==> src/rtl/montgomery_pipe_stream.sv <==
// montgomery_pipe_stream: streaming 3-stage Montgomery reduction, res = x * R^-1 mod m with R = 2^rbits
//   clk_i, rst_ni                 clock, synchronous active-low reset
//   cfg_we_i, cfg_m_i,            configuration load (m, -m^-1 mod R, log2 R); taken only when idle
//   cfg_minv_i, cfg_rbits_i
//   in_valid_i/in_ready_o,        operand stream (x < m*R) with user tag
//   in_x_i, in_tag_i
//   out_valid_o/out_ready_i,      result stream, tag travels with its result
//   out_res_o, out_tag_o
//   busy_o                        any stage holds valid data
// Optional: define MONTGOMERY_RANGE_CHECK_EN to add out_err_o, flagging x >= m*R (result forced to 0).
module montgomery_pipe_stream #(
    parameter int DATA_W = 32,
    parameter int TAG_W  = 4,
    parameter int RB_W   = $clog2(DATA_W) + 1
) (
    input  logic                clk_i,
    input  logic                rst_ni,
    input  logic                cfg_we_i,
    input  logic [DATA_W-1:0]   cfg_m_i,
    input  logic [DATA_W-1:0]   cfg_minv_i,
    input  logic [RB_W-1:0]     cfg_rbits_i,
    input  logic                in_valid_i,
    output logic                in_ready_o,
    input  logic [2*DATA_W-1:0] in_x_i,
    input  logic [TAG_W-1:0]    in_tag_i,
    output logic                out_valid_o,
    input  logic                out_ready_i,
    output logic [DATA_W-1:0]   out_res_o,
    output logic [TAG_W-1:0]    out_tag_o,
`ifdef MONTGOMERY_RANGE_CHECK_EN
    output logic                out_err_o,
`endif
    output logic                busy_o
);
    localparam int XW = 2 * DATA_W;

    logic [DATA_W-1:0] m, minv;
    logic [RB_W-1:0]   rbits;
    logic              v1, v2;
    logic [XW-1:0]     x1, x2;
    logic [TAG_W-1:0]  tag1, tag2;
    logic [DATA_W-1:0] q2;
    logic              adv, accept;
    logic [DATA_W-1:0] mask, xl, q, res;
    logic [XW:0]       s, t, mext;

    assign adv        = !out_valid_o || out_ready_i;
    assign in_ready_o = adv && !cfg_we_i;
    assign accept     = in_valid_i && in_ready_o;
    assign busy_o     = v1 || v2 || out_valid_o;

    // one spare bit so that rbits == DATA_W yields an all-ones mask
    assign mask = DATA_W'(((DATA_W + 1)'(1) << rbits) - (DATA_W + 1)'(1));
    assign xl   = x1[DATA_W-1:0] & mask;
    // only the low rbits of xl*minv matter, so a DATA_W-wide product suffices
    assign q    = (xl * minv) & mask;
    // x + q*m needs one bit above 2*DATA_W before the shift
    assign s    = (XW + 1)'(x2) + (XW + 1)'({{DATA_W{1'b0}}, q2} * {{DATA_W{1'b0}}, m});
    assign t    = s >> rbits;
    assign mext = (XW + 1)'(m);
    // t < 2m for in-range x, so one conditional subtract completes the reduction
    assign res  = DATA_W'(t >= mext ? t - mext : t);

`ifdef MONTGOMERY_RANGE_CHECK_EN
    logic e1, e2, err_in;
    assign err_in = (XW + 1)'(in_x_i) >= (mext << rbits);
`endif

    always_ff @(posedge clk_i) begin
        if (!rst_ni) begin
            m           <= '0;
            minv        <= '0;
            rbits       <= '0;
            v1          <= 1'b0;
            v2          <= 1'b0;
            out_valid_o <= 1'b0;
            x1          <= '0;
            x2          <= '0;
            tag1        <= '0;
            tag2        <= '0;
            q2          <= '0;
            out_res_o   <= '0;
            out_tag_o   <= '0;
`ifdef MONTGOMERY_RANGE_CHECK_EN
            e1          <= 1'b0;
            e2          <= 1'b0;
            out_err_o   <= 1'b0;
`endif
        end else begin
            if (cfg_we_i && !busy_o) begin
                m     <= cfg_m_i;
                minv  <= cfg_minv_i;
                rbits <= cfg_rbits_i;
            end
            if (adv) begin
                v1          <= accept;
                v2          <= v1;
                out_valid_o <= v2;
                if (accept) begin
                    x1   <= in_x_i;
                    tag1 <= in_tag_i;
`ifdef MONTGOMERY_RANGE_CHECK_EN
                    e1   <= err_in;
`endif
                end
                if (v1) begin
                    x2   <= x1;
                    q2   <= q;
                    tag2 <= tag1;
`ifdef MONTGOMERY_RANGE_CHECK_EN
                    e2   <= e1;
`endif
                end
                if (v2) begin
                    out_tag_o <= tag2;
`ifdef MONTGOMERY_RANGE_CHECK_EN
                    out_res_o <= e2 ? '0 : res;
                    out_err_o <= e2;
`else
                    out_res_o <= res;
`endif
                end
            end
        end
    end
endmodule

==> config.mk <==
export PLATFORM = ihp-sg13g2
export DESIGN_NAME = montgomery_pipe_stream
export DESIGN_NICKNAME = d
export VERILOG_FILES = /design/src/rtl/montgomery_pipe_stream.sv
export SDC_FILE = /design/constraint.sdc
export NUM_CORES = 2
export LEC_CHECK = 0
export BUFFER_PORTS_ARGS = -buffer_cell sg13g2_buf_4
export CAP_MARGIN = 40
export CORE_MARGIN = 30
export CORE_UTILIZATION = 65
export CTS_CLUSTER_SIZE = 8
export DETAILED_ROUTE_END_ITERATION = 12
export PLACE_DENSITY = 0.81
export SLEW_MARGIN = 0
export SYNTH_ARGS = -nofsm -noshare
export SYNTH_HDL_FRONTEND = slang
export SYNTH_SLANG_ARGS = --single-unit
export TNS_END_PERCENT = 5
==> constraint.sdc <==
create_clock -name clk_i -period 12.7 [get_ports clk_i]
set_input_delay 1.27 -clock clk_i [delete_from_list [all_inputs] [get_ports clk_i]]
set_output_delay 1.27 -clock clk_i [all_outputs]
set_load 0.005 [all_outputs]
==> impl_metrics.prom <==
# TYPE chip_impl_metric gauge
chip_impl_info{name="run_status",value="finished clean"} 1
chip_impl_metric{name="dp_hpwl",unit="mm"} 354
chip_impl_metric{name="num_io_pins",unit=""} 182
chip_impl_info{name="critPathMostFrequentCell",value="sg13g2_o21ai_1"} 1
chip_impl_metric{name="first_global_vias",unit=""} 95100
chip_impl_metric{name="vias",unit=""} 105000
chip_impl_info{name="cts_tree",value="built"} 1
chip_impl_metric{name="crit_fanout",unit=""} 8
chip_impl_metric{name="register_bit_count_reported_by_yosys",unit=""} 277
chip_impl_metric{name="nets",unit=""} 15800
chip_impl_metric{name="ir_worst_vdd",unit="mV"} 2.06
chip_impl_metric{name="fp.coreArea",unit="mm2"} 0.276
chip_impl_metric{name="rows",unit=""} 139
chip_impl_metric{name="initial_utilization",unit=""} 0.651
chip_impl_metric{name="area_share_of_the_largest_cell_type_after_synthesis",unit=""} 0.179
chip_impl_info{name="crit_path_start_kind",value="flip-flop"} 1
chip_impl_metric{name="worst-slew-pin-transition",unit="ns"} 0.830
chip_impl_metric{name="die_width",unit="um"} 586
chip_impl_info{name="cpMaxStageDelayCell",value="sg13g2_nand4_1"} 1
chip_impl_metric{name="cts_hold_repair.buffers",unit=""} 0
chip_impl_metric{name="fp.dieArea",unit="mm2"} 0.344
chip_impl_metric{name="global_route.usage.total",unit=""} 0.148
chip_impl_metric{name="min_path_cells",unit=""} 2
chip_impl_metric{name="yosysSeqAreaShare",unit=""} 0.0754
chip_impl_metric{name="synth.mux.area_fraction",unit=""} 0.0262
chip_impl_info{name="largest_family_of_logic_cells_by_synthesized_area",value="simple AND/OR/NAND/NOR gates"} 1
chip_impl_metric{name="drcViolationCount",unit=""} 0
chip_impl_metric{name="worst_ep_required",unit="ns"} 12.87
chip_impl_info{name="cts_root_buf",value="sg13g2_buf_16"} 1
chip_impl_info{name="reg2reg_to",value="out_res_o[21]"} 1
chip_impl_metric{name="fp.dieH",unit="um"} 586
chip_impl_metric{name="worst_skew_pair.late_latency",unit="ns"} 0.30
chip_impl_metric{name="cts-root-to-sink-buffers",unit=""} 3
chip_impl_metric{name="routed_wl",unit="mm"} 415
chip_impl_info{name="ys.flop_type",value="sg13g2_dfrbpq_1"} 1
chip_impl_metric{name="worst_max_slew_margin_expressed_relative_to_the_limit",unit=""} 0.669
chip_impl_metric{name="setup_viol",unit=""} 0
chip_impl_metric{name="static-leakage-power",unit="nW"} 7290
chip_impl_metric{name="r2r_cells",unit=""} 65
chip_impl_metric{name="layout_worst_path_cycle_share",unit=""} 0.925
chip_impl_metric{name="power.density_cell_area",unit="mW/mm2"} 17.4
chip_impl_info{name="rsz0062_at_grt",value="false"} 1
chip_impl_metric{name="mappedNetlistArea",unit="mm2"} 0.180
chip_impl_metric{name="wl_metal3",unit="mm"} 191
chip_impl_metric{name="finish.instance_area",unit="mm2"} 0.170
chip_impl_metric{name="detailed_place.area",unit="mm2"} 0.168
chip_impl_metric{name="htreeDepth",unit=""} 3
chip_impl_metric{name="grt_max_degree",unit=""} 9
chip_impl_metric{name="worst_setup_hold_path_clk_slew",unit="ns"} 0.03
chip_impl_metric{name="cts.sink_count",unit=""} 277
chip_impl_metric{name="post_cts_resize_count",unit=""} 0
chip_impl_metric{name="flow.area_growth_from_synthesis",unit="%"} -5.50
chip_impl_metric{name="distinct_cells_synth",unit=""} 44
chip_impl_metric{name="fin_worst_skew",unit="ns"} 0.0163
chip_impl_metric{name="n_fill_cell",unit=""} 15800
chip_impl_metric{name="cts_made_buffers",unit=""} 44
chip_impl_metric{name="max_cap_violations",unit=""} 0
chip_impl_metric{name="wl_metal2",unit="mm"} 182
chip_impl_info{name="worst_r2r_startpoint",value="m[22]"} 1
chip_impl_metric{name="detail_route.vias_per_cell",unit=""} 6.70
chip_impl_info{name="timing.setup.critical_path_class",value="flip-flop to flip-flop"} 1
chip_impl_metric{name="antenna_violating_nets_post_route",unit=""} 0
chip_impl_info{name="min_path_type",value="flip-flop to flip-flop"} 1
chip_impl_metric{name="area_fraction_in_compound_gates_after_synthesis",unit=""} 0.206
chip_impl_metric{name="maxClockFrequency",unit="MHz"} 85.1
chip_impl_metric{name="cts_setup_buffers",unit=""} 0
chip_impl_metric{name="synth-xor-area-share",unit=""} 0.237
chip_impl_metric{name="critical-path-max-stage-delay",unit="ns"} 0.41
chip_impl_metric{name="final_number_of_hold_violating_endpoints",unit=""} 0
chip_impl_metric{name="place.port_buffers",unit=""} 181
chip_impl_metric{name="tap-cell-count",unit=""} 0
chip_impl_metric{name="wire_per_inst",unit="um"} 26.5
chip_impl_metric{name="count_of_mapped_cells_out_of_synthesis",unit=""} 16200
chip_impl_metric{name="dr_wl_metal4",unit="mm"} 37.0
chip_impl_info{name="setup.worst_path.end_class",value="flip-flop"} 1
chip_impl_metric{name="ratio_of_cells_with_drive_above_1_in_the_final_layout",unit=""} 0.0229
chip_impl_metric{name="grt_antenna_before_repair",unit=""} 1
chip_impl_metric{name="synth-simple-area-share",unit=""} 0.308
chip_impl_info{name="synth.top_cells.by_area",value="sg13g2_xnor2_1 18%, sg13g2_nand2_1 12%, sg13g2_dfrbpq_1 7.5%"} 1
chip_impl_metric{name="slew_viol_final",unit=""} 0
chip_impl_metric{name="grt_pass1_wl",unit="mm"} 626
chip_impl_metric{name="drt_iter0_drc",unit=""} 7507
chip_impl_info{name="startpoint_of_the_lowest_slack_hold_path",value="x1[55]"} 1
chip_impl_metric{name="min_period",unit="ns"} 11.75
chip_impl_info{name="synth_largest_area_cell",value="sg13g2_xnor2_1"} 1
chip_impl_metric{name="grt-ovfl-total",unit=""} 0
chip_impl_metric{name="synth.yosys.warnings",unit=""} 1
chip_impl_metric{name="tritonroute_pass_1_iters",unit=""} 5
chip_impl_metric{name="fin_tns_setup",unit="ns"} 0
chip_impl_info{name="endpoint_with_the_worst_hold_slack",value="x2[55]"} 1
chip_impl_metric{name="worst-endpoint-arrival",unit="ns"} 11.92
chip_impl_metric{name="drv_fanout",unit=""} 0
chip_impl_metric{name="synthesis.area_per_instance",unit="um2"} 11.1
chip_impl_metric{name="gpl.final_weighted_congestion",unit=""} 0.589
chip_impl_metric{name="timing.reg2reg.setup_slack",unit="ns"} 0.95
## layout by cell type, fill, tap and decap left out, types with 4 or more instances in the layout
master / synthesis / routed
sg13g2_nand2_1: 2899 / 2899
sg13g2_xnor2_1: 2220 / 2220
sg13g2_o21ai_1: 1489 / 1489
sg13g2_a21oi_1: 1090 / 1090
sg13g2_buf_1: 1288 / 1028
sg13g2_nor2_1: 925 / 925
sg13g2_xor2_1: 718 / 718
sg13g2_and2_1: 450 / 450
sg13g2_a22oi_1: 436 / 436
sg13g2_a21o_1: 430 / 430
sg13g2_nand4_1: 414 / 414
sg13g2_inv_1: 372 / 372
sg13g2_nand3_1: 367 / 367
sg13g2_or2_1: 321 / 321
sg13g2_nand2b_1: 311 / 311
sg13g2_dfrbpq_1: 277 / 277
sg13g2_tiehi: 1 / 277
sg13g2_mux2_1: 216 / 216
sg13g2_nor3_1: 213 / 213
sg13g2_a221oi_1: 187 / 187
sg13g2_buf_4: 196 / 184
sg13g2_nor2b_1: 165 / 165
sg13g2_or3_1: 130 / 130
sg13g2_and3_1: 120 / 120
sg13g2_and4_1: 71 / 71
sg13g2_nor4_1: 66 / 66
sg13g2_nand3b_1: 54 / 54
sg13g2_a21oi_2: 49 / 49
sg13g2_buf_16: 53 / 49
sg13g2_buf_2: 299 / 26
sg13g2_mux4_1: 21 / 21
sg13g2_or4_1: 20 / 20
sg13g2_nand2_2: 14 / 14
sg13g2_nor2_2: 11 / 11
sg13g2_nor4_2: 9 / 9
sg13g2_nor3_2: 6 / 6
sg13g2_inv_2: 4 / 4
## registers in the layout (all words and copies together) (netlist names)
| register | cells |
|---|---|
| v2 | 1 |
| minv | 32 |
| rbits | 6 |
| tag1 | 4 |
| v1 | 1 |
| tag2 | 4 |
| out_valid_o | 1 |
| out_tag_o | 4 |
| out_res_o | 32 |
| q2 | 32 |
| m | 32 |
| x1 | 64 |
| x2 | 64 |
## through the flow
stage / setup WS [ns] / utilization / power (W) / instances / hold WS, ns
final: 0.953 / 0.616 / 0.00296 / 15600 / 0.290
after global routing: 0.0741 / 0.616 / 0.00304 / 15600 / 0.303
after CTS: 1.35 / 0.616 / 0.00292 / 15600 / 0.288
after detailed placement: 1.42 / 0.607 / 0.00205 / 15600 / 0.284
after global placement: 1.70 / 0.607 / 0.00204 / 15600 / 0.279
after floorplan: 4.32 / - / 0.00192 / 16500 / 0.273
## power breakdown
group	total (W)	switching [W]	internal, W
clock network	0.000890	0.000317	0.000567
registers	0.00126	0.0000368	0.00122
logic	0.000810	0.000522	0.000287
total	0.00296	0.000876	0.00207
## kinds of logic after synthesis
group / after synthesis
XOR/XNOR: 2938
multiplexers: 237
buffers and inverters: 2519
AO/OA/AOI/OAI: 3682
other: 1
flip-flops: 277
AND/OR/NAND/NOR: 6569
## synth_stat cells (all sizes together), types with 165 or more instances
cell,n
a21o,431
nor2,936
nand2b,312
nor3,219
or2,321
dfrbpq,277
a22oi,436
buf,2141
xnor2,2220
mux2,216
nand3,367
and2,451
inv,377
xor2,718
a221oi,187
nand2,2913
nor2b,165
a21oi,1139
o21ai,1489
nand4,414
## layout make-up
class,instances,area (um2),area share
multi-input combinational,13400,140000,0.822
sequential,277,13600,0.0798
timing repair buffer,1238,10400,0.0610
clock buffer,50,2250,0.0132
inverter,377,2060,0.0121
tie,277,2010,0.0118
antenna,1,5.44,0.0000320
## worst max-delay path, delay by kind of cell, from the launching register on
kind,cells,cell delay (ns)
AO/OA/AOI/OAI,33,4.84
AND/OR/NAND/NOR,13,2.36
buffers and inverters,9,2.03
XOR/XNOR,8,1.55
multiplexers,2,0.48
flip-flops,1,0.34
## worst max path at each step
stage                     start             to
final                     m[22]  out_res_o[21]
after global routing      m[22]   out_res_o[1]
after CTS                 m[19]   out_res_o[1]
after detailed placement  m[19]   out_res_o[1]
after global placement    q2[2]   out_res_o[1]
after floorplan           m[16]   out_res_o[0]
## metal layers
| metal | share of wire | GRT usage |
|---|---|---|
| Metal5 | 0.011 | 0.00409 |
| Metal4 | 0.089 | 0.0105 |
| Metal3 | 0.46 | 0.250 |
| Metal2 | 0.44 | 0.334 |
No activity file was read; power rests on OpenSTA's default activity.
